### src/rtl/hub75_row_monitor_pkg.sv
// Shared HUB75 display types: colour indices and the sampled pin bundle.
package led_display_package;

   localparam int HUB75_COLOURS = 3;
   localparam int HUB75_LANES   = 2;
   localparam int HUB75_ADDR_W  = 4;

   typedef enum logic [1:0] {
      BLUE  = 2'd0,
      GREEN = 2'd1,
      RED   = 2'd2
   } colour_e;

   typedef struct packed {
      logic                                  bclk;
      logic                                  le;
      logic                                  oe_n;
      logic [HUB75_ADDR_W-1:0]               addr;
      logic [HUB75_COLOURS*HUB75_LANES-1:0]  rgb;
   } hub75_pins_t;

endpackage

### src/rtl/hub75_row_monitor_if.sv
// Rebuilt-row delivery channel: one-deep buffer with valid/ready.
interface hub75_row_monitor_if
   import led_display_package::*;
#(
   parameter int NUM_COLS   = 64,
   parameter int NUM_LANES  = 2,
   parameter int ADDR_WIDTH = 4
);
   logic                                      row_valid;
   logic                                      row_ready;
   logic [HUB75_COLOURS*NUM_LANES*NUM_COLS-1:0] row_data;
   logic [ADDR_WIDTH-1:0]                     row_addr;

   modport master (
      output row_valid, row_data, row_addr,
      input  row_ready
   );

   modport slave (
      input  row_valid, row_data, row_addr,
      output row_ready
   );
endinterface

### src/rtl/hub75_row_monitor_sampler.sv
// Two-stage register of the HUB75 pins with rising-edge strobes.
module hub75_pin_sampler
   import led_display_package::*;
#(
   parameter type pins_t = hub75_pins_t
) (
   input  logic  clk,
   input  logic  n_reset,
   input  pins_t pins_i,
   output pins_t pins_o,
   output logic  bclk_rise_o,
   output logic  le_rise_o,
   output logic  oe_rise_o
);

   pins_t a_q;
   pins_t b_q;
   logic  unused_b;

   always_ff @(posedge clk or negedge n_reset) begin
      if (!n_reset) begin
         a_q      <= '0;
         a_q.oe_n <= 1'b1;
         b_q      <= '0;
         b_q.oe_n <= 1'b1;
      end else begin
         a_q <= pins_i;
         b_q <= a_q;
      end
   end

   assign pins_o      = a_q;
   assign bclk_rise_o = a_q.bclk & ~b_q.bclk;
   assign le_rise_o   = a_q.le & ~b_q.le;
   assign oe_rise_o   = a_q.oe_n & ~b_q.oe_n;
   assign unused_b    = ^{b_q.addr, b_q.rgb};

endmodule

### src/rtl/hub75_row_monitor.sv
// HUB75 bus monitor: rebuilds shifted rows, checks length, times OE.
module hub75_row_monitor
   import led_display_package::*;
#(
   parameter int NUM_COLS   = 64,
   parameter int NUM_LANES  = 2,
   parameter int ADDR_WIDTH = 4,
   parameter int OE_CNT_W   = 16
) (
   input  logic                               clk,
   input  logic                               n_reset,
   input  logic                               bclk,
   input  logic [HUB75_COLOURS*NUM_LANES-1:0] rgb,
   input  logic [ADDR_WIDTH-1:0]              addr,
   input  logic                               oe_n,
   input  logic                               le,
   hub75_row_monitor_if.master                row_if,
   output logic                               row_len_err,
   output logic                               overflow,
   output logic [OE_CNT_W-1:0]                oe_cycles,
   output logic                               oe_valid
);

   localparam int PLANES = HUB75_COLOURS * NUM_LANES;
   localparam int ROW_W  = PLANES * NUM_COLS;
   localparam int CNT_W  = $clog2(NUM_COLS + 2);
   localparam logic [CNT_W-1:0] CNT_FULL = CNT_W'(NUM_COLS);
   localparam logic [CNT_W-1:0] CNT_MAX  = CNT_W'(NUM_COLS + 1);

   typedef struct packed {
      logic                  bclk;
      logic                  le;
      logic                  oe_n;
      logic [ADDR_WIDTH-1:0] addr;
      logic [PLANES-1:0]     rgb;
   } pins_t;

   pins_t pins;
   pins_t pins_a;
   logic  bclk_rise, le_rise, oe_rise;
   logic  unused_a;

   assign pins = '{bclk: bclk, le: le, oe_n: oe_n, addr: addr, rgb: rgb};
   assign unused_a = pins_a.bclk ^ pins_a.le;

   hub75_pin_sampler #(
      .pins_t(pins_t)
   ) u_sampler (
      .clk        (clk),
      .n_reset    (n_reset),
      .pins_i     (pins),
      .pins_o     (pins_a),
      .bclk_rise_o(bclk_rise),
      .le_rise_o  (le_rise),
      .oe_rise_o  (oe_rise)
   );

   logic [ROW_W-1:0]      shift_q, shift_d;
   logic [CNT_W-1:0]      cnt_q, cnt_d;
   logic                  done_q, done_d;
   logic                  err_q, err_d;
   logic [ADDR_WIDTH-1:0] le_addr_q, le_addr_d;
   logic                  valid_q, valid_d;
   logic [ROW_W-1:0]      data_q, data_d;
   logic [ADDR_WIDTH-1:0] raddr_q, raddr_d;
   logic                  len_err_q, ovf_q, ovf_d;
   logic [OE_CNT_W-1:0]   oe_cnt_q, oe_cnt_d;
   logic [OE_CNT_W-1:0]   oe_hold_q, oe_hold_d;
   logic [OE_CNT_W-1:0]   oe_cyc_q, oe_cyc_d;
   logic                  oe_evt_q, oe_evt_d;
   logic                  oe_valid_q;

   // Shift happens before the LE check so a coincident 64th edge counts.
   always_comb begin
      shift_d   = shift_q;
      cnt_d     = cnt_q;
      done_d    = 1'b0;
      err_d     = 1'b0;
      le_addr_d = le_addr_q;
      if (bclk_rise) begin
         for (int p = 0; p < PLANES; p++) begin
            shift_d[p*NUM_COLS +: NUM_COLS] =
               {shift_q[p*NUM_COLS +: NUM_COLS-1], pins_a.rgb[p]};
         end
         if (cnt_q != CNT_MAX) cnt_d = cnt_q + CNT_W'(1);
      end
      if (le_rise) begin
         done_d    = (cnt_d == CNT_FULL);
         err_d     = (cnt_d != CNT_FULL);
         le_addr_d = pins_a.addr;
         cnt_d     = '0;
      end
   end

   always_comb begin
      valid_d = valid_q;
      data_d  = data_q;
      raddr_d = raddr_q;
      ovf_d   = 1'b0;
      if (valid_q && row_if.row_ready) valid_d = 1'b0;
      if (done_q) begin
         if (!valid_q || row_if.row_ready) begin
            valid_d = 1'b1;
            data_d  = shift_q;
            raddr_d = le_addr_q;
         end else begin
            ovf_d = 1'b1;
         end
      end
   end

   always_comb begin
      oe_cnt_d  = oe_cnt_q;
      oe_hold_d = oe_hold_q;
      oe_evt_d  = 1'b0;
      oe_cyc_d  = oe_cyc_q;
      if (!pins_a.oe_n && oe_cnt_q != '1) oe_cnt_d = oe_cnt_q + OE_CNT_W'(1);
      if (oe_rise) begin
         oe_hold_d = oe_cnt_q;
         oe_evt_d  = 1'b1;
         oe_cnt_d  = '0;
      end
      if (oe_evt_q) oe_cyc_d = oe_hold_q;
   end

   always_ff @(posedge clk or negedge n_reset) begin
      if (!n_reset) begin
         shift_q    <= '0;
         cnt_q      <= '0;
         done_q     <= 1'b0;
         err_q      <= 1'b0;
         le_addr_q  <= '0;
         valid_q    <= 1'b0;
         data_q     <= '0;
         raddr_q    <= '0;
         len_err_q  <= 1'b0;
         ovf_q      <= 1'b0;
         oe_cnt_q   <= '0;
         oe_hold_q  <= '0;
         oe_cyc_q   <= '0;
         oe_evt_q   <= 1'b0;
         oe_valid_q <= 1'b0;
      end else begin
         shift_q    <= shift_d;
         cnt_q      <= cnt_d;
         done_q     <= done_d;
         err_q      <= err_d;
         le_addr_q  <= le_addr_d;
         valid_q    <= valid_d;
         data_q     <= data_d;
         raddr_q    <= raddr_d;
         len_err_q  <= err_q;
         ovf_q      <= ovf_d;
         oe_cnt_q   <= oe_cnt_d;
         oe_hold_q  <= oe_hold_d;
         oe_cyc_q   <= oe_cyc_d;
         oe_evt_q   <= oe_evt_d;
         oe_valid_q <= oe_evt_q;
      end
   end

   assign row_if.row_valid = valid_q;
   assign row_if.row_data  = data_q;
   assign row_if.row_addr  = raddr_q;
   assign row_len_err      = len_err_q;
   assign overflow         = ovf_q;
   assign oe_cycles        = oe_cyc_q;
   assign oe_valid         = oe_valid_q;

endmodule

### src/flat_wrapper.sv
// flat-port wrapper written by rule: the top's interface ports become plain ports
module hub75_row_monitor_flat import led_display_package::*;
#(
   parameter int NUM_COLS   = 64,
   parameter int NUM_LANES  = 2,
   parameter int ADDR_WIDTH = 4,
   parameter int OE_CNT_W   = 16
)
  (clk, n_reset, bclk, rgb, addr, oe_n, le, row_len_err, overflow, oe_cycles, oe_valid, row_if_row_valid, row_if_row_data, row_if_row_addr, row_if_row_ready);
  hub75_row_monitor_if #(.NUM_COLS(NUM_COLS), .NUM_LANES(NUM_LANES), .ADDR_WIDTH(ADDR_WIDTH)) row_if_i ();
  input  logic clk;
  input  logic n_reset;
  input  logic bclk;
  input  logic [HUB75_COLOURS*NUM_LANES-1:0] rgb;
  input  logic [ADDR_WIDTH-1:0] addr;
  input  logic oe_n;
  input  logic le;
  output logic row_len_err;
  output logic overflow;
  output logic [OE_CNT_W-1:0] oe_cycles;
  output logic oe_valid;
  output wire logic [$bits(row_if_i.row_valid)-1:0] row_if_row_valid;
  output wire logic [$bits(row_if_i.row_data)-1:0] row_if_row_data;
  output wire logic [$bits(row_if_i.row_addr)-1:0] row_if_row_addr;
  input wire logic [$bits(row_if_i.row_ready)-1:0] row_if_row_ready;
  assign row_if_row_valid = row_if_i.row_valid;
  assign row_if_row_data = row_if_i.row_data;
  assign row_if_row_addr = row_if_i.row_addr;
  assign row_if_i.row_ready = row_if_row_ready;
  hub75_row_monitor #(.NUM_COLS(NUM_COLS), .NUM_LANES(NUM_LANES), .ADDR_WIDTH(ADDR_WIDTH), .OE_CNT_W(OE_CNT_W)) u_core (.clk(clk), .n_reset(n_reset), .bclk(bclk), .rgb(rgb), .addr(addr), .oe_n(oe_n), .le(le), .row_if(row_if_i), .row_len_err(row_len_err), .overflow(overflow), .oe_cycles(oe_cycles), .oe_valid(oe_valid));
endmodule
### config.mk
export PLATFORM = ihp-sg13g2
export DESIGN_NAME = hub75_row_monitor_flat
export DESIGN_NICKNAME = d
export VERILOG_FILES = /design/src/rtl/hub75_row_monitor_pkg.sv /design/src/rtl/hub75_row_monitor_if.sv /design/src/rtl/hub75_row_monitor_sampler.sv /design/src/rtl/hub75_row_monitor.sv /design/src/flat_wrapper.sv
export SDC_FILE = /design/constraint.sdc
export NUM_CORES = 1
export LEC_CHECK = 0
export BUFFER_PORTS_ARGS = -buffer_cell sg13g2_buf_2
export CAP_MARGIN = 20
export CORE_MARGIN = 20
export CORE_UTILIZATION = 55
export DETAILED_ROUTE_END_ITERATION = 16
export PLACE_DENSITY = 0.8
export SLEW_MARGIN = 0
export SYNTH_ARGS = -nofsm -noshare
export SYNTH_HDL_FRONTEND = slang
export SYNTH_SLANG_ARGS = --single-unit
### constraint.sdc
create_clock -name clk -period 1.65 [get_ports clk]
set_input_delay 0.0825 -clock clk [delete_from_list [all_inputs] [get_ports clk]]
set_output_delay 0.0825 -clock clk [all_outputs]
set_load 0.1 [all_outputs]
### ihp-sg13g2_excerpts/config.mk
# Some lines of ihp-sg13g2/config.mk
# The design's config.mk overrides what is set with ?=.
export DONT_USE_CELLS += \
sg13g2_lgcp_1 \
sg13g2_sighold \
sg13g2_slgcp_1 \
sg13g2_dfrbp_2
export IO_PLACER_V ?= Metal2
export IO_PLACER_H ?= Metal3
export CORE_MARGIN ?= 17.5
export PLACE_DENSITY ?= 0.65
export MIN_ROUTING_LAYER    ?= Metal2
export MAX_ROUTING_LAYER    ?= Metal5
### ihp-sg13g2_excerpts/tech.lef
# Some lines of ihp-sg13g2/lef/sg13g2_tech.lef
LAYER Metal2
  TYPE ROUTING ;
  DIRECTION VERTICAL ;
  PITCH 0.48 ;
  WIDTH 0.20 ;
END Metal2
LAYER Metal3
  TYPE ROUTING ;
  DIRECTION HORIZONTAL ;
  PITCH 0.42 ;
  WIDTH 0.20 ;
END Metal3
LAYER Metal4
  TYPE ROUTING ;
  DIRECTION VERTICAL ;
  PITCH 0.48 ;
  WIDTH 0.20 ;
END Metal4
LAYER Metal5
  TYPE ROUTING ;
  DIRECTION HORIZONTAL ;
  PITCH 0.42 ;
  WIDTH 0.20 ;
END Metal5
# Some lines of ihp-sg13g2/lef/sg13g2_stdcell.lef
SITE CoreSite
  CLASS CORE ;
  SIZE 0.48 BY 3.78 ;
END CoreSite
### ihp-sg13g2_excerpts/setRC.tcl
# Some lines of ihp-sg13g2/setRC.tcl
# kohm/um and pF/um, for estimates until the routed wires are extracted.
set_layer_rc -layer Metal2 -resistance 2.53519E-03 -capacitance 1.69121E-04
set_layer_rc -layer Metal3 -resistance 1.54329E-03 -capacitance 1.82832E-04
set_layer_rc -layer Metal4 -resistance 6.31424E-04 -capacitance 1.66454E-04
set_layer_rc -layer Metal5 -resistance 6.84051E-04 -capacitance 8.57431E-05
set_wire_rc -signal -resistance 2.07259E-03 -capacitance 1.73072E-04
set_wire_rc -clock -resistance 2.48603E-03 -capacitance 1.44812E-04
### ihp-sg13g2_excerpts/cells.lib
/* Excerpt of the cell library that the flow read, with its values unchanged. It holds, for a
   selection of cell families, the type with the most instances after synthesis (run 1). Some cells
   of the worst setup path after layout (run 1) are included. Delay tables are given for some arcs
   of that path, cut to the rows and columns near its slews and loads. Where several tables fit an
   arc's edges, the slowest sets its delay; tables that set no delay on this path are left out.
   Everything else is left out. */
/* ihp-sg13g2/lib/sg13g2_stdcell_typ_1p20V_25C.lib */
library (sg13g2_stdcell_typ_1p20V_25C) {
  delay_model : table_lookup;
  capacitive_load_unit (1,pf);
  leakage_power_unit : "1pW";
  time_unit : "1ns";
  voltage_unit : "1V";
  nom_temperature : 25;
  nom_voltage : 1.2;
  operating_conditions (sg13g2_stdcell_typ_1p20V_25C) {
    process : 1;
    temperature : 25;
    voltage : 1.2;
  }
  lu_table_template (TIMING_DELAY_7x7ds1) {
    variable_1 : input_net_transition;
    variable_2 : total_output_net_capacitance;
  }
  cell (sg13g2_buf_1) {
    area : 7.2576;
    pin (X) {
      direction : "output";
      function : "A";
      timing () {
        related_pin : "A";
        timing_sense : positive_unate;
        timing_type : combinational;
        cell_rise (TIMING_DELAY_7x7ds1) {
          index_1 ("0.0186, 0.0966, 0.174, 0.3294, 0.6408");
          index_2 ("0.001, 0.0234, 0.039, 0.0648");
          values ( \
            "0.0497009, 0.115315, 0.158891, 0.230819", \
            "0.0829743, 0.149228, 0.192875, 0.26469", \
            "0.103788, 0.170779, 0.214343, 0.286279", \
            "0.132908, 0.202704, 0.246186, 0.317797", \
            "0.172056, 0.249008, 0.292117, 0.363637" \
          );
        }
      }
    }
    pin (A) {
      direction : "input";
      capacitance : 0.00226339;
    }
  }
  cell (sg13g2_buf_2) {
    area : 9.072;
    cell_leakage_power : 181.545;
    pin (X) {
      direction : "output";
      function : "A";
      timing () {
        related_pin : "A";
        timing_sense : positive_unate;
        timing_type : combinational;
        cell_rise (TIMING_DELAY_7x7ds1) {
          index_1 ("0.0186, 0.0966");
          index_2 ("0.001, 0.0468");
          values ( \
            "0.0560683, 0.126202", \
            "0.0935084, 0.164723" \
          );
        }
      }
    }
    pin (A) {
      direction : "input";
      capacitance : 0.00261926;
    }
  }
  cell (sg13g2_buf_4) {
    area : 14.5152;
    pin (X) {
      direction : "output";
      function : "A";
      timing () {
        related_pin : "A";
        timing_sense : positive_unate;
        timing_type : combinational;
        cell_rise (TIMING_DELAY_7x7ds1) {
          index_1 ("0.0966, 0.174");
          index_2 ("0.001, 0.0936");
          values ( \
            "0.112562, 0.189354", \
            "0.142069, 0.221334" \
          );
        }
      }
    }
    pin (A) {
      direction : "input";
      capacitance : 0.00370215;
    }
  }
  cell (sg13g2_dfrbpq_1) {
    area : 48.9888;
    cell_leakage_power : 510.516;
    pin (Q) {
      direction : "output";
      function : "IQ";
      timing () {
        related_pin : "CLK";
        timing_sense : non_unate;
        timing_type : rising_edge;
        cell_rise (TIMING_DELAY_7x7ds1) {
          index_1 ("0.0186, 0.0966");
          index_2 ("0.001, 0.0234, 0.039");
          values ( \
            "0.156312, 0.221556, 0.264872", \
            "0.193883, 0.259702, 0.303134" \
          );
        }
      }
    }
    pin (CLK) {
      direction : "input";
      capacitance : 0.00276968;
    }
    pin (D) {
      direction : "input";
      capacitance : 0.00141962;
    }
    pin (RESET_B) {
      direction : "input";
      capacitance : 0.00508666;
    }
    ff (IQ,IQN) {
      clear : "RESET_B'";
      clocked_on : "CLK";
      next_state : "D";
    }
  }
  cell (sg13g2_mux2_1) {
    area : 18.144;
    cell_leakage_power : 246.339;
    pin (X) {
      direction : "output";
      function : "(!S*A0)+(S*A1)";
      timing () {
        related_pin : "S";
        timing_sense : negative_unate;
        timing_type : combinational;
        when : "(A0 * !A1)";
        cell_fall (TIMING_DELAY_7x7ds1) {
          index_1 ("0.0966, 0.174, 0.3294");
          index_2 ("0.001, 0.0234");
          values ( \
            "0.171992, 0.237997", \
            "0.193266, 0.259153", \
            "0.223782, 0.289763" \
          );
        }
      }
    }
    pin (A0) {
      direction : "input";
      capacitance : 0.00278055;
    }
    pin (A1) {
      direction : "input";
      capacitance : 0.00288461;
    }
    pin (S) {
      direction : "input";
      capacitance : 0.00505031;
    }
  }
  cell (sg13g2_nand2_1) {
    area : 7.2576;
    cell_leakage_power : 81.2456;
    pin (Y) {
      direction : "output";
      function : "!(A*B)";
    }
    pin (A) {
      direction : "input";
      capacitance : 0.00288593;
    }
    pin (B) {
      direction : "input";
      capacitance : 0.00297812;
    }
  }
  cell (sg13g2_nor2b_1) {
    area : 9.072;
    pin (Y) {
      direction : "output";
      function : "!(A+!B_N)";
      timing () {
        related_pin : "B_N";
        timing_sense : positive_unate;
        timing_type : combinational;
        cell_rise (TIMING_DELAY_7x7ds1) {
          index_1 ("0.0186, 0.0966, 0.174");
          index_2 ("0.001, 0.0234");
          values ( \
            "0.0718906, 0.203199", \
            "0.105429, 0.236985", \
            "0.126989, 0.258726" \
          );
        }
      }
    }
    pin (A) {
      direction : "input";
      capacitance : 0.00292348;
    }
    pin (B_N) {
      direction : "input";
      capacitance : 0.00226593;
    }
  }
  cell (sg13g2_o21ai_1) {
    area : 9.072;
    cell_leakage_power : 126.64;
    pin (Y) {
      direction : "output";
      function : "!((A1+A2)*B1)";
    }
    pin (A1) {
      direction : "input";
      capacitance : 0.00337155;
    }
    pin (A2) {
      direction : "input";
      capacitance : 0.0033406;
    }
    pin (B1) {
      direction : "input";
      capacitance : 0.00320963;
    }
  }
}
* Cells and area after synthesis (run 1), for the excerpt's cell types *
cells by type
  cell type         number  area (um^2)
  dfrbpq_1          854     41836.4
  mux2_1            803     14569.6
  buf_2             68      616.9
  buf_4             22      319.3
  nand2_1           21      152.4
  o21ai_1           16      145.2
  buf_1             10      72.6
  nor2b_1           6       54.4
  other types (25)  114     1302.7
  all cells         1914    59069.5

* Slew, load and delay along the final worst setup path (run 1) *
Extracted parasitics: loads include the wires, and delays are computed at the effective capacitance, not at the whole load.

launch
  kind = reg2reg
  launch clock arrival = 0.3478 ns

arc by arc
  cell type  arc       edge in and out  input wire delay (ns)  input slew (ns)  load (pF)  arc delay (ns)
  dfrbpq_1   CLK to Q  rise to rise     0.0000                 0.0238           0.0101     0.1852
  nor2b_1    B_N to Y  rise to rise     0.0001                 0.0503           0.0137     0.1599
  buf_4      A to X    rise to rise     0.0001                 0.1280           0.0598     0.1720
  buf_2      A to X    rise to rise     0.0030                 0.0772           0.0152     0.1060
  buf_1      A to X    rise to rise     0.0001                 0.0430           0.0466     0.1898
  buf_1      A to X    rise to rise     0.0011                 0.1947           0.0113     0.1385
  buf_1      A to X    rise to rise     0.0001                 0.0584           0.0282     0.1458
  mux2_1     S to X    rise to fall     0.0002                 0.1207           0.0052     0.1910

end of the path
  arrival time = 1.6408 ns
  required time = 1.8753 ns
  path slack = 0.2345 ns

==> results of run 1 <==
cell usage after synthesis:
cell      number  area share
or2_1          4     0.00061
nor3_2         2     0.00055
xor2_1         2     0.00049
o21ai_1       16      0.0025
buf_2         68       0.010
nor2b_1        6     0.00092
nor2_1        16      0.0020
inv_1         14      0.0013
buf_8         15      0.0060
and4_1         1     0.00025
buf_4         22      0.0054
nand2_1       21      0.0026
nand3b_1       2     0.00043
buf_1         10      0.0012
mux2_1       803        0.25
nor3_1         9      0.0014
xnor2_1        2     0.00049
and3_1         1     0.00022
a22oi_1        2     0.00037
or4_1          1     0.00025
nor2_2         1     0.00018
nor4_2         1     0.00037
a21oi_1       10      0.0015
mux2_2         2     0.00068
nor4_1         5     0.00092
nand2b_1       4     0.00061
a21oi_2        1     0.00025
a21o_1         1     0.00022
or3_1          1     0.00022
and2_1         4     0.00061
dfrbpq_1     854        0.71
nand3_1        7      0.0011
nand4_1        6      0.0011
flip-flops by register name, summed over array words and instances (netlist names):
signal,count
u_core.le_addr_q,4
u_core.u_sampler.pins_o,13
u_core.row_if.row_valid,1
u_core.oe_evt_q,1
u_core.oe_hold_q,16
u_core.row_len_err,1
u_core.row_if.row_addr,4
u_core.err_q,1
u_core.overflow,1
u_core.oe_cycles,16
u_core.oe_cnt_q,16
u_core.oe_valid,1
u_core.cnt_q,7
u_core.shift_q,384
u_core.u_sampler.b_q,3
u_core.row_if.row_data,384
u_core.done_q,1
worst register-to-register path, delay by kind of cell (launching register included):
kind | cells | stage delay [ps]
flops | 1 | 190
simple gates | 1 | 160
mux | 1 | 190
buf+inv | 5 | 760
metrics by stage:
stage / cell area (um^2) / worst slack, ps / std cells / hold WS, ps / power [uW]
3_3_place_gp: 64200 / 326.8 / 2553 / 174.7 / 31850
5_1_grt: 70300 / 122.8 / 2698 / 121.7 / 49910
2_1_floorplan: 59070 / 331.5 / 1914 / 114.7 / 31190
3_5_place_dp: 64210 / 230.7 / 2554 / 174.7 / 31940
6_report: 70300 / 234.5 / 2698 / 143.4 / 48890
4_1_cts: 70300 / 208.4 / 2698 / 103.2 / 49010
kinds of logic (layout without fill, tap and decap cells):
kind of cell              count (synthesis)  in the layout  synth area share
muxes                                   805            805            0.2473
buffers and inverters                   129            913           0.02436
and+or+nand+nor                          92             92           0.01425
DFF                                     854            854            0.7083
AOI/OAI and AO/OA                        30             30          0.004821
xor gates and xnor gates                  4              4         0.0009829
power groups by stage:
stage	logic, uW	clock network, uW	registers (uW)
after floorplan	929	0	30300
after global placement	1460	0	30400
after detailed placement	1520	0	30400
after CTS	1560	17200	30200
after global routing	1670	17900	30300
final	1550	17100	30200
area by class of cell:
type                            count  area, um^2
Sequential cell                   854       41840
Fill cell                        4097       34880
Multi-Input combinational cell    931       15790
Timing Repair Buffer              769        6731
Clock buffer                      129        5851
Inverter                           14       76.20
Clock inverter                      1       7.258
per-layer routing:
| metal | wire, um | up-vias | global-route usage | part of all wire |
|---|---|---|---|---|
| Metal5 | 0 | - | 0 | 0 |
| Metal4 | 703 | 0 | 0 | 0.0068 |
| Metal3 | 48850 | 111 | 0.1662 | 0.47 |
| Metal2 | 54130 | 8468 | 0.2335 | 0.52 |
| Metal1 | - | 9079 | - | - |
worst paths after layout:
path | startpoint | endpoint | slack (ps) | cells after the start
worst max register to register | u_core.u_sampler.pins_o[12] | u_core.shift_q[282] | 230 | 7
worst min register to register | u_core.err_q | u_core.row_len_err | 200 | 0
worst min-delay path | n_reset | u_core.shift_q[42] | 140 | 3
worst max-delay path | u_core.u_sampler.pins_o[12] | u_core.shift_q[282] | 230 | 7
max in group asynchronous | n_reset | u_core.shift_q[90] | 920 | 5
min in group clk | u_core.err_q | u_core.row_len_err | 200 | 0
==> report_table.html, run 1 <==
<table>
<tr><th>Metric</th><th>Value</th></tr>
<tr><th colspan="2">Logic synthesis</th></tr>
<tr><td>Average footprint of a synthesized cell</td><td>30.86 um^2</td></tr>
<tr><td>Post-Synthesis Cells</td><td>1914</td></tr>
<tr><td>Post-Synthesis Cell Area</td><td>around 0.059 mm^2</td></tr>
<tr><td>Number of synthesis warnings</td><td>1</td></tr>
<tr><td>Number of flip-flops and latches in the synthesized netlist</td><td>854</td></tr>
<tr><td>Yosys cell types</td><td>33</td></tr>
<tr><td>Synthesized netlist net count</td><td>1930</td></tr>
<tr><td>Post-synthesis sequential area ratio</td><td>0.7083</td></tr>
<tr><th colspan="2">Power and ir drop</th></tr>
<tr><td>Logic gate share of total power</td><td>0.032</td></tr>
<tr><td>Leakage component of the power</td><td>2.828 uW</td></tr>
<tr><td>Share of total power in the clock network</td><td>0.350</td></tr>
<tr><td>Worst vdd rail ir drop</td><td>8.516 mV</td></tr>
<tr><td>Sw Ratio</td><td>0.1459</td></tr>
<tr><td>Switching Power</td><td>7135 uW</td></tr>
<tr><td>Power density normalized to cell area</td><td>approximately 700 mW/mm^2</td></tr>
<tr><td>P_int</td><td>around 42000 uW</td></tr>
<tr><td>Reg power frac</td><td>0.618</td></tr>
<tr><th colspan="2">Drt</th></tr>
<tr><td>Detail-routed net length per standard cell</td><td>38.43 um</td></tr>
<tr><td>TritonRoute pass-1 iters</td><td>4</td></tr>
<tr><td>Antenna-violating nets left</td><td>0</td></tr>
<tr><td>Number of remaining DRC errors</td><td>0</td></tr>
<tr><td>Vias</td><td>17660</td></tr>
<tr><td>Detailed Route WL</td><td>103700 um</td></tr>
<tr><td>Via density</td><td>roughly 6.5</td></tr>
<tr><td>Iter 0 DRT Violations</td><td>665</td></tr>
<tr><th colspan="2">Final layout</th></tr>
<tr><td>Ant. Diodes</td><td>0</td></tr>
<tr><td>Area growth from synthesis to layout</td><td>19.01%</td></tr>
<tr><td>Most frequent cells in the layout</td><td>dfrbpq_1, mux2_1, buf_2</td></tr>
<tr><td>Share of final-layout standard cells stronger than drive strength 1</td><td>0.2254</td></tr>
<tr><td>Final Util</td><td>0.6683</td></tr>
<tr><td>Number of nets in the layout</td><td>2710</td></tr>
<tr><td>Most common library cell in the layout ignoring fill and taps</td><td>dfrbpq_1</td></tr>
<tr><th colspan="2">CTS</th></tr>
<tr><td># clock sinks</td><td>854</td></tr>
<tr><td>Maximum root-to-sink buffer count</td><td>3</td></tr>
<tr><td>Buffer cell driving the clock tree root</td><td>buf_16</td></tr>
<tr><td>Number of buffers inserted during clock tree synthesis</td><td>124</td></tr>
<tr><td>Max H-tree Level</td><td>4</td></tr>
<tr><td>Total of hold buffers inserted after clock tree synthesis</td><td>14</td></tr>
<tr><td>Number of gates resized after CTS</td><td>0</td></tr>
<tr><td>Post-CTS Setup Bufs</td><td>0</td></tr>
<tr><td>CTS tree</td><td>built</td></tr>
<tr><td>Worst-Skew Late Latency</td><td>350 ps</td></tr>
<tr><td>Clock transition at the registers of the reported paths</td><td>20 ps</td></tr>
<tr><th colspan="2">Die</th></tr>
<tr><td>Die Width</td><td>about 370 um</td></tr>
<tr><td>Initial core utilization</td><td>0.5616</td></tr>
<tr><td>Die area</td><td>0.1352 mm^2</td></tr>
<tr><td>Die boundary height</td><td>around 370 um</td></tr>
<tr><td>Site Rows</td><td>85</td></tr>
<tr><td>Total number of tap cells</td><td>0</td></tr>
<tr><td>Core Region</td><td>0.1052 mm^2</td></tr>
<tr><td>Top Ports</td><td>424</td></tr>
<tr><th colspan="2">Place</th></tr>
<tr><td>Final estimated routing congestion in global placement</td><td>0.6005</td></tr>
<tr><td>Total of buffers placed on input and output ports</td><td>423</td></tr>
<tr><td>Placed wire-length estimate</td><td>76950 um</td></tr>
<tr><th colspan="2">Setup path</th></tr>
<tr><td>Required time at the worst-slack endpoint</td><td>1880 ps</td></tr>
<tr><td>Kind of cell with the highest combined delay on the critical path</td><td>buffers and inverters</td></tr>
<tr><td>Cell chain of the critical path</td><td>nor2b_1, buf_4, buf_2, buf_1, buf_1, buf_1, mux2_1</td></tr>
<tr><td>Startpoint types</td><td>register</td></tr>
<tr><td>Arrival time at the worst endpoint</td><td>~1600 ps</td></tr>
<tr><td>Critical path's largest stage delay</td><td>about 190 ps</td></tr>
<tr><td>Crit. End Element</td><td>register</td></tr>
<tr><td>Buffers &amp; Inverters on Critical Path</td><td>5</td></tr>
<tr><td>Cell seen most often among critical-path stages</td><td>buf_1</td></tr>
<tr><td>Worst Setup Path Type</td><td>register to register</td></tr>
<tr><td>Highest-delay cell along the critical path</td><td>dfrbpq_1</td></tr>
<tr><td>Maximum fanout along the worst path</td><td>8</td></tr>
<tr><th colspan="2">GRT</th></tr>
<tr><td>Maximum number of pins on one net before global-route repair</td><td>17</td></tr>
<tr><td>Antenna violations before repair</td><td>1</td></tr>
<tr><td>Global-route total usage across every layer</td><td>0.09837</td></tr>
<tr><td>First-pass GRT wire length</td><td>157500 um</td></tr>
<tr><td>Vias in the first global route</td><td>19830</td></tr>
<tr><td>Global-route congestion overflow total</td><td>0</td></tr>
<tr><th colspan="2">Run</th></tr>
<tr><td>Number of max-capacitance violations reported</td><td>0</td></tr>
<tr><th colspan="2">Worst hold path</th></tr>
<tr><td>Path category of the worst min-delay check</td><td>input port to async pin</td></tr>
<tr><th colspan="2">Outcome</th></tr>
<tr><td>Result of the run</td><td>finished with violations</td></tr>
<tr><td>Violated checks</td><td>max-fanout violations</td></tr>
<tr><th colspan="2">Timing</th></tr>
<tr><td>Crit share post-route</td><td>0.8579</td></tr>
<tr><td>Final setup fails</td><td>0</td></tr>
<tr><td>Relative max-transition margin</td><td>0.8257</td></tr>
<tr><td>Setup repair after global routing missed its margin</td><td>no</td></tr>
<tr><td>Number of max-fanout violations in the final report</td><td>1</td></tr>
<tr><td>Upper clock frequency limit</td><td>0.7065 GHz</td></tr>
<tr><td>Post-route clock skew</td><td>9.859 ps</td></tr>
<tr><td>Number of max-slew violations in the final report</td><td>0</td></tr>
<tr><td>Sum Neg Setup Slack</td><td>0 ps</td></tr>
<tr><td>Minimum clock period</td><td>1416 ps</td></tr>
<tr><td>Transition at the pin with the smallest max-transition slack</td><td>436.9 ps</td></tr>
<tr><td>Number of failing hold endpoints at the final stage</td><td>0</td></tr>
</table>
Note: power is estimated with default switching activity, not from simulation.
==> inputs of run 2 (changes only) <==
- RECOVER_POWER: not set -> 100
==> report_table.html, run 2 (synthesis results as in run 1) <==
<table>
<tr><th>Metric</th><th>Value</th></tr>
<tr><th colspan="2">Setup path</th></tr>
<tr><td>Reg2reg start</td><td>u_core.row_if.row_valid</td></tr>
<tr><td>Arrival time at the worst endpoint</td><td>1690 ps (+50 ps)</td></tr>
<tr><td>Cell seen most often among critical-path stages</td><td>buf_1</td></tr>
<tr><td>Crit. End Element</td><td>register</td></tr>
<tr><td>Number of cells traversed by the worst register-to-register path</td><td>7 (unchanged)</td></tr>
<tr><td>Cell chain of the critical path</td><td>dlygate4sd3_1, buf_2, nand2b_1, nand2_1, buf_8, buf_1, buf_1, buf_1, mux2_1</td></tr>
<tr><td>Worst r2r dst</td><td>u_core.row_if.row_data[223]</td></tr>
<tr><td>Register-to-register setup slack</td><td>220 ps (about the same)</td></tr>
<tr><td>Highest-delay cell along the critical path</td><td>dlygate4sd3_1</td></tr>
<tr><td>Maximum fanout along the worst path</td><td>8 (unchanged)</td></tr>
<tr><td>Required time at the worst-slack endpoint</td><td>1880 ps (about the same)</td></tr>
<tr><td>Startpoint types</td><td>input port</td></tr>
<tr><td>Worst Setup Path Type</td><td>input port to register</td></tr>
<tr><td>Critical path's largest stage delay</td><td>380 ps (+190 ps)</td></tr>
<tr><th colspan="2">Worst hold path</th></tr>
<tr><td>Hold Startpoint</td><td>u_core.err_q</td></tr>
<tr><td>Worst hold endpoint</td><td>u_core.row_len_err</td></tr>
<tr><td>WHS Path Cells</td><td>0</td></tr>
<tr><td>Path category of the worst min-delay check</td><td>register to register</td></tr>
<tr><th colspan="2">Drt</th></tr>
<tr><td>Detail-routed net length per standard cell</td><td>38.28 um (-0.38%)</td></tr>
<tr><td>Via density</td><td>6.541 (about the same)</td></tr>
<tr><td>Number of remaining DRC errors</td><td>0 (unchanged)</td></tr>
<tr><td>Detailed Route WL</td><td>103300 um (-0.38%)</td></tr>
<tr><td>Antenna-violating nets left</td><td>0 (unchanged)</td></tr>
<tr><td>TritonRoute pass-1 iters</td><td>4 (unchanged)</td></tr>
<tr><td>Iter 0 DRT Violations</td><td>666 (+0.15%)</td></tr>
<tr><td>Vias</td><td>17650 (-0.062%)</td></tr>
<tr><th colspan="2">Die</th></tr>
<tr><td>Initial core utilization</td><td>0.5616 (unchanged)</td></tr>
<tr><td>Die boundary height</td><td>367.7 um (unchanged)</td></tr>
<tr><td>Core Region</td><td>0.1052 mm^2 (unchanged)</td></tr>
<tr><td>Top Ports</td><td>424 (unchanged)</td></tr>
<tr><td>Die area</td><td>0.1352 mm^2 (unchanged)</td></tr>
<tr><td>Site Rows</td><td>85 (unchanged)</td></tr>
<tr><td>Die Width</td><td>367.7 um (unchanged)</td></tr>
<tr><td>Total number of tap cells</td><td>0 (unchanged)</td></tr>
<tr><th colspan="2">Final layout</th></tr>
<tr><td>Ant. Diodes</td><td>0 (unchanged)</td></tr>
<tr><td>Fill count</td><td>4346 (+6.1%)</td></tr>
<tr><td>Final Util</td><td>0.6591 (-0.009246)</td></tr>
<tr><td>Number of nets in the layout</td><td>2710 (unchanged)</td></tr>
<tr><td>Most common library cell in the layout ignoring fill and taps</td><td>dfrbpq_1</td></tr>
<tr><td>Most frequent cells in the layout</td><td>dfrbpq_1, mux2_1, buf_1</td></tr>
<tr><td>Area growth from synthesis to layout</td><td>17.36%</td></tr>
<tr><td>Share of final-layout standard cells stronger than drive strength 1</td><td>0.05448 (-0.1709)</td></tr>
<tr><td>Area of all placed cells without fillers</td><td>0.06932 mm^2 (-1.4%)</td></tr>
<tr><th colspan="2">Outcome</th></tr>
<tr><td>Result of the run</td><td>finished with violations</td></tr>
<tr><td>Violated checks</td><td>max-fanout violations</td></tr>
<tr><th colspan="2">Run</th></tr>
<tr><td>Number of max-capacitance violations reported</td><td>0 (unchanged)</td></tr>
<tr><th colspan="2">Timing</th></tr>
<tr><td>Relative max-transition margin</td><td>0.7895 (-0.03626)</td></tr>
<tr><td>Transition at the pin with the smallest max-transition slack</td><td>527.8 ps (+90.92 ps)</td></tr>
<tr><td>Crit share post-route</td><td>0.8862 (+0.02827)</td></tr>
<tr><td>Final setup fails</td><td>0 (unchanged)</td></tr>
<tr><td>Number of max-fanout violations in the final report</td><td>1 (unchanged)</td></tr>
<tr><td>Post-route clock skew</td><td>9.961 ps (+0.1017 ps)</td></tr>
<tr><td>Number of failing hold endpoints at the final stage</td><td>0 (unchanged)</td></tr>
<tr><td>Number of max-slew violations in the final report</td><td>0 (unchanged)</td></tr>
<tr><td>Sum Neg Setup Slack</td><td>0 ps (unchanged)</td></tr>
<tr><td>Upper clock frequency limit</td><td>0.6839 GHz (-3.2%)</td></tr>
<tr><td>Setup repair after global routing missed its margin</td><td>no</td></tr>
<tr><td>Minimum clock period</td><td>1462 ps (+46.65 ps)</td></tr>
<tr><th colspan="2">Place</th></tr>
<tr><td>Placement-stage cell area</td><td>0.06421 mm^2 (unchanged)</td></tr>
<tr><td>Total of buffers placed on input and output ports</td><td>423 (unchanged)</td></tr>
<tr><td>Placed wire-length estimate</td><td>76950 um (unchanged)</td></tr>
<tr><td>Final estimated routing congestion in global placement</td><td>0.6005 (unchanged)</td></tr>
<tr><th colspan="2">GRT</th></tr>
<tr><td>Global-route total usage across every layer</td><td>0.09837 (unchanged)</td></tr>
<tr><td>Vias in the first global route</td><td>19830 (unchanged)</td></tr>
<tr><td>Antenna violations before repair</td><td>1 (unchanged)</td></tr>
<tr><td>Global-route congestion overflow total</td><td>0 (unchanged)</td></tr>
<tr><td>Maximum number of pins on one net before global-route repair</td><td>17 (unchanged)</td></tr>
<tr><td>First-pass GRT wire length</td><td>157500 um (unchanged)</td></tr>
<tr><th colspan="2">CTS</th></tr>
<tr><td>Maximum root-to-sink buffer count</td><td>3 (unchanged)</td></tr>
<tr><td>Worst-Skew Late Latency</td><td>350 ps (about the same)</td></tr>
<tr><td>Number of buffers inserted during clock tree synthesis</td><td>124 (unchanged)</td></tr>
<tr><td># clock sinks</td><td>854 (unchanged)</td></tr>
<tr><td>CTS tree</td><td>built</td></tr>
<tr><td>Clock transition at the registers of the reported paths</td><td>20 ps (about the same)</td></tr>
<tr><td>Buffer cell driving the clock tree root</td><td>buf_16</td></tr>
<tr><td>Max H-tree Level</td><td>4 (unchanged)</td></tr>
<tr><th colspan="2">Power and ir drop</th></tr>
<tr><td>Worst vdd rail ir drop</td><td>8.500 mV (-0.19%)</td></tr>
<tr><td>Power density normalized to cell area</td><td>705.0 mW/mm^2 (+1.4%)</td></tr>
<tr><td>Leakage component of the power</td><td>2.821 uW (-0.25%)</td></tr>
</table>
==> run 2: changes by cell type in the layout (fill, tap and decap cells not counted), moves of 6 or more <==
cell and change:
buf_8 -6, buf_4 -6, buf_2 -446, buf_1 +458
==> run 2: stage by stage <==
step / hold slack (ps) / setup slack (ps) / std cells / total power [uW]
after floorplan: 114.7 / 331.5 / 1914 / 31190
after global routing: 146.3 / 74.96 / 2698 / 49890
after CTS: 103.2 / 208.4 / 2698 / 49010
after detailed placement: 174.7 / 230.7 / 2554 / 31940
after global placement: 174.7 / 326.8 / 2553 / 31850
final: 195.7 / 187.8 / 2698 / 48870
==> run 2: cell type report <==
cell class	instances	area, um^2	share of cell area
inverters	14	76.20	0.001099
multi-input cells	931	15770	0.2275
clock buffers	129	5851	0.08441
repair buffers	769	5781	0.08339
flip-flops and latches	854	41840	0.6035
clock inverters	1	7.258	0.0001047
==> run 2: worst max path at each step <==
stage | to | cells after the start | startpoint
global route | u_core.row_if.row_data[223] | 7 | u_core.row_if.row_valid
global placement | u_core.row_if.row_data[320] | 6 | u_core.row_if.row_valid
CTS | u_core.shift_q[282] | 7 | u_core.u_sampler.pins_o[12]
finish | u_core.row_if.row_data[223] | 9 | row_if_row_ready
detailed placement | u_core.shift_q[308] | 6 | u_core.u_sampler.pins_o[12]
floorplan | u_core.row_if.row_addr[0] | 6 | u_core.row_if.row_valid
==> run 2: report_power, final <==
part,internal (uW),switching [uW]
Clock,11300,5810
Sequential,29600,628
Combinational,817,704
Total,41700,7140
==> run 2: what timing repair did <==
action,CTS,global route
hold buffers,14,0
setup buffers,0,0
gates resized for setup,0,0
hold endpoints to repair,15,0
==> run 2: critical path: cells and delay by family <==
family,cells,cell delay [ps]
buffers and inverters,6,1160
muxes,1,210
and+or+nand+nor,2,230
==> run 2: routing by layer <==
layer	GRT usage	routed length, um
Metal5	0	0
Metal4	0	707
Metal2	0.2335	53810
Metal3	0.1662	48770
==> inputs of run 3 (changes only) <==
- BUFFER_PORTS_ARGS: -buffer_cell sg13g2_buf_2 -> -buffer_cell sg13g2_buf_4
- CORE_ASPECT_RATIO: not set -> 0.6
- SETUP_SLACK_MARGIN: not set -> 0.5
==> report_table.html, run 3 (synthesis results as in run 1) <==
<table>
<tr><th>Metric</th><th>Value</th></tr>
<tr><th colspan="2">GRT</th></tr>
<tr><td>Global-route congestion overflow total</td><td>0 (unchanged)</td></tr>
<tr><td>Antenna violations before repair</td><td>0 (-1)</td></tr>
<tr><td>Global-route total usage across every layer</td><td>0.09753 (-0.0008386)</td></tr>
<tr><td>Maximum number of pins on one net before global-route repair</td><td>17 (unchanged)</td></tr>
<tr><td>First-pass GRT wire length</td><td>158800 um (+0.82%)</td></tr>
<tr><td>Vias in the first global route</td><td>20120 (+1.5%)</td></tr>
<tr><th colspan="2">Drt</th></tr>
<tr><td>Vias</td><td>17920 (+1.5%)</td></tr>
<tr><td>TritonRoute pass-1 iters</td><td>4 (unchanged)</td></tr>
<tr><td>Via density</td><td>6.609 (+1.0%)</td></tr>
<tr><td>Antenna-violating nets left</td><td>0 (unchanged)</td></tr>
<tr><td>Number of remaining DRC errors</td><td>0 (unchanged)</td></tr>
<tr><td>Detail-routed net length per standard cell</td><td>39.01 um (+1.9%)</td></tr>
<tr><td>Iter 0 DRT Violations</td><td>680 (+2.1%)</td></tr>
<tr><td>Detailed Route WL</td><td>105700 um (+2.4%)</td></tr>
<tr><th colspan="2">Power and ir drop</th></tr>
<tr><td>Total power after layout</td><td>48960 uW (+0.18%)</td></tr>
<tr><td>Worst vdd rail ir drop</td><td>13.55 mV (+59%)</td></tr>
<tr><td>Leakage component of the power</td><td>2.829 uW (+0.27%)</td></tr>
<tr><td>Power density normalized to cell area</td><td>698.1 mW/mm^2 (-0.97%)</td></tr>
<tr><th colspan="2">Timing</th></tr>
<tr><td>Number of max-slew violations in the final report</td><td>0 (unchanged)</td></tr>
<tr><td>Sum Neg Setup Slack</td><td>0 ps (unchanged)</td></tr>
<tr><td>Number of max-fanout violations in the final report</td><td>1 (unchanged)</td></tr>
<tr><td>Upper clock frequency limit</td><td>0.7632 GHz (+12%)</td></tr>
<tr><td>Relative max-transition margin</td><td>0.7907 (+0.001180)</td></tr>
<tr><td>Transition at the pin with the smallest max-transition slack</td><td>524.9 ps (-2.959 ps)</td></tr>
<tr><td>Final setup fails</td><td>0 (unchanged)</td></tr>
<tr><td>Post-route clock skew</td><td>6.833 ps (-3.128 ps)</td></tr>
<tr><td>Setup repair after global routing missed its margin</td><td>yes</td></tr>
<tr><td>Crit share post-route</td><td>0.7941 (-0.09206)</td></tr>
<tr><td>Minimum clock period</td><td>1310 ps (-151.9 ps)</td></tr>
<tr><td>Number of failing hold endpoints at the final stage</td><td>0 (unchanged)</td></tr>
<tr><th colspan="2">Setup path</th></tr>
<tr><td>Arrival time at the worst endpoint</td><td>1530 ps (-160 ps)</td></tr>
<tr><td>Register-to-register setup slack</td><td>340 ps (+120 ps)</td></tr>
<tr><td>Maximum fanout along the worst path</td><td>8 (unchanged)</td></tr>
<tr><td>Worst Setup Path Type</td><td>register to register</td></tr>
<tr><td>Crit. End Element</td><td>register</td></tr>
<tr><td>Required time at the worst-slack endpoint</td><td>1870 ps (about the same)</td></tr>
<tr><td>Crit path launch</td><td>u_core.u_sampler.pins_o[12]</td></tr>
<tr><td>Startpoint types</td><td>register</td></tr>
<tr><td>Reg2reg start</td><td>u_core.u_sampler.pins_o[12]</td></tr>
<tr><th colspan="2">Place</th></tr>
<tr><td>Final estimated routing congestion in global placement</td><td>0.5271 (-12%)</td></tr>
<tr><td>Total of buffers placed on input and output ports</td><td>423 (unchanged)</td></tr>
<tr><td>Placed wire-length estimate</td><td>78810 um (+2.4%)</td></tr>
<tr><th colspan="2">Final layout</th></tr>
<tr><td>Sequential cell area</td><td>0.04184 mm^2 (about the same)</td></tr>
<tr><td>Most common library cell in the layout ignoring fill and taps</td><td>dfrbpq_1</td></tr>
<tr><td>Final Util</td><td>0.6648 (+0.005658)</td></tr>
<tr><td>Fill count</td><td>4224 (-2.8%)</td></tr>
<tr><td>Area growth from synthesis to layout</td><td>18.73%</td></tr>
<tr><td>Ant. Diodes</td><td>0 (unchanged)</td></tr>
<tr><td>Share of final-layout standard cells stronger than drive strength 1</td><td>0.07119 (+0.01671)</td></tr>
<tr><td>Number of nets in the layout</td><td>2723 (+0.48%)</td></tr>
<tr><td>Most frequent cells in the layout</td><td>dfrbpq_1, mux2_1, buf_1</td></tr>
<tr><td>Multi-input gate area</td><td>0.01577 mm^2 (about the same)</td></tr>
<tr><th colspan="2">Run</th></tr>
<tr><td>Number of max-capacitance violations reported</td><td>0 (unchanged)</td></tr>
<tr><th colspan="2">Outcome</th></tr>
<tr><td>Result of the run</td><td>finished with violations</td></tr>
<tr><td>Violated checks</td><td>max-fanout violations</td></tr>
<tr><th colspan="2">CTS</th></tr>
<tr><td>Max H-tree Level</td><td>4 (unchanged)</td></tr>
<tr><td>CTS tree</td><td>built</td></tr>
<tr><td>Maximum root-to-sink buffer count</td><td>3 (unchanged)</td></tr>
<tr><td>Number of buffers inserted during clock tree synthesis</td><td>124 (unchanged)</td></tr>
<tr><td># clock sinks</td><td>854 (unchanged)</td></tr>
<tr><td>Worst-Skew Late Latency</td><td>340 ps (about the same)</td></tr>
<tr><td>Buffer cell driving the clock tree root</td><td>buf_16</td></tr>
<tr><td>Clock transition at the registers of the reported paths</td><td>20 ps (about the same)</td></tr>
<tr><th colspan="2">Die</th></tr>
<tr><td>Site Rows</td><td>66 (-22%)</td></tr>
<tr><td>Die boundary height</td><td>293.9 um (-20%)</td></tr>
<tr><td>Top Ports</td><td>424 (unchanged)</td></tr>
<tr><td>Die area</td><td>0.1361 mm^2 (+0.63%)</td></tr>
<tr><td>Core Region</td><td>0.1055 mm^2 (+0.30%)</td></tr>
<tr><td>Initial core utilization</td><td>0.5599 (-0.001700)</td></tr>
<tr><td>Total number of tap cells</td><td>0 (unchanged)</td></tr>
<tr><td>Die Width</td><td>463.1 um (+26%)</td></tr>
<tr><th colspan="2">Worst hold path</th></tr>
<tr><td>Path category of the worst min-delay check</td><td>register to register</td></tr>
<tr><td>Hold Startpoint</td><td>u_core.err_q</td></tr>
</table>
## run 3: worst paths after layout
check	cells after the start	endpoint
min reg2reg	0	u_core.row_len_err
min in group asynchronous	2	u_core.row_if.row_data[274]
min	0	u_core.row_len_err
max reg2reg	6	u_core.shift_q[351]
max in group asynchronous	5	u_core.shift_q[368]
max	6	u_core.shift_q[351]
## run 3: critical path, cell delays in order (launching register included)
cell	delay, ps
dfrbpq_1	190
nor2b_1	140
buf_8	120
buf_16	80
buf_1	220
buf_1	220
mux2_1	200
## run 3: layer usage
| layer | global-route usage | up-vias | wire (um) |
|---|---|---|---|
| Metal3 | 0.1564 | 129 | 46060 |
| Metal1 | - | 9085 | - |
| Metal2 | 0.2420 | 8704 | 58630 |
| Metal5 | 0 | - | 0 |
| Metal4 | 0.0007449 | 0 | 1045 |
## run 3: metrics by stage
step           instance area, um^2  std cells  hold slack [ps]  worst slack [ps]
2_1_floorplan                59070       1914            114.7             501.6
3_3_place_gp                 66770       2554            175.4             366.8
3_5_place_dp                 66770       2554            174.8             307.1
4_1_cts                      73330       2704            148.6             491.7
5_1_grt                      70130       2711            207.4             245.8
6_report                     70130       2711            197.6             339.7
## run 3: cell type report
cell class | instances | area share
flip-flops and latches | 854 | 0.5966
clock inverters | 1 | 0.0001035
repair buffers | 782 | 0.09396
multi-input cells | 931 | 0.2248
clock buffers | 129 | 0.08343
inverters | 14 | 0.001087
## run 3: what timing repair did
| item | CTS | global route |
|---|---|---|
| hold buffers | 14 | 0 |
| gates resized for setup | 96 | 42 |
| setup buffers | 6 | 7 |
| endpoints found under the setup margin | 516 | 482 |
| hold endpoints to repair | 14 | 0 |
| pin swaps | 5 | 7 |
## run 3: where the power goes
part | internal, uW | total [uW] | switching (uW)
Combinational | 857 | 1580 | 724
Sequential | 29600 | 30200 | 664
Clock | 11300 | 17100 | 5800
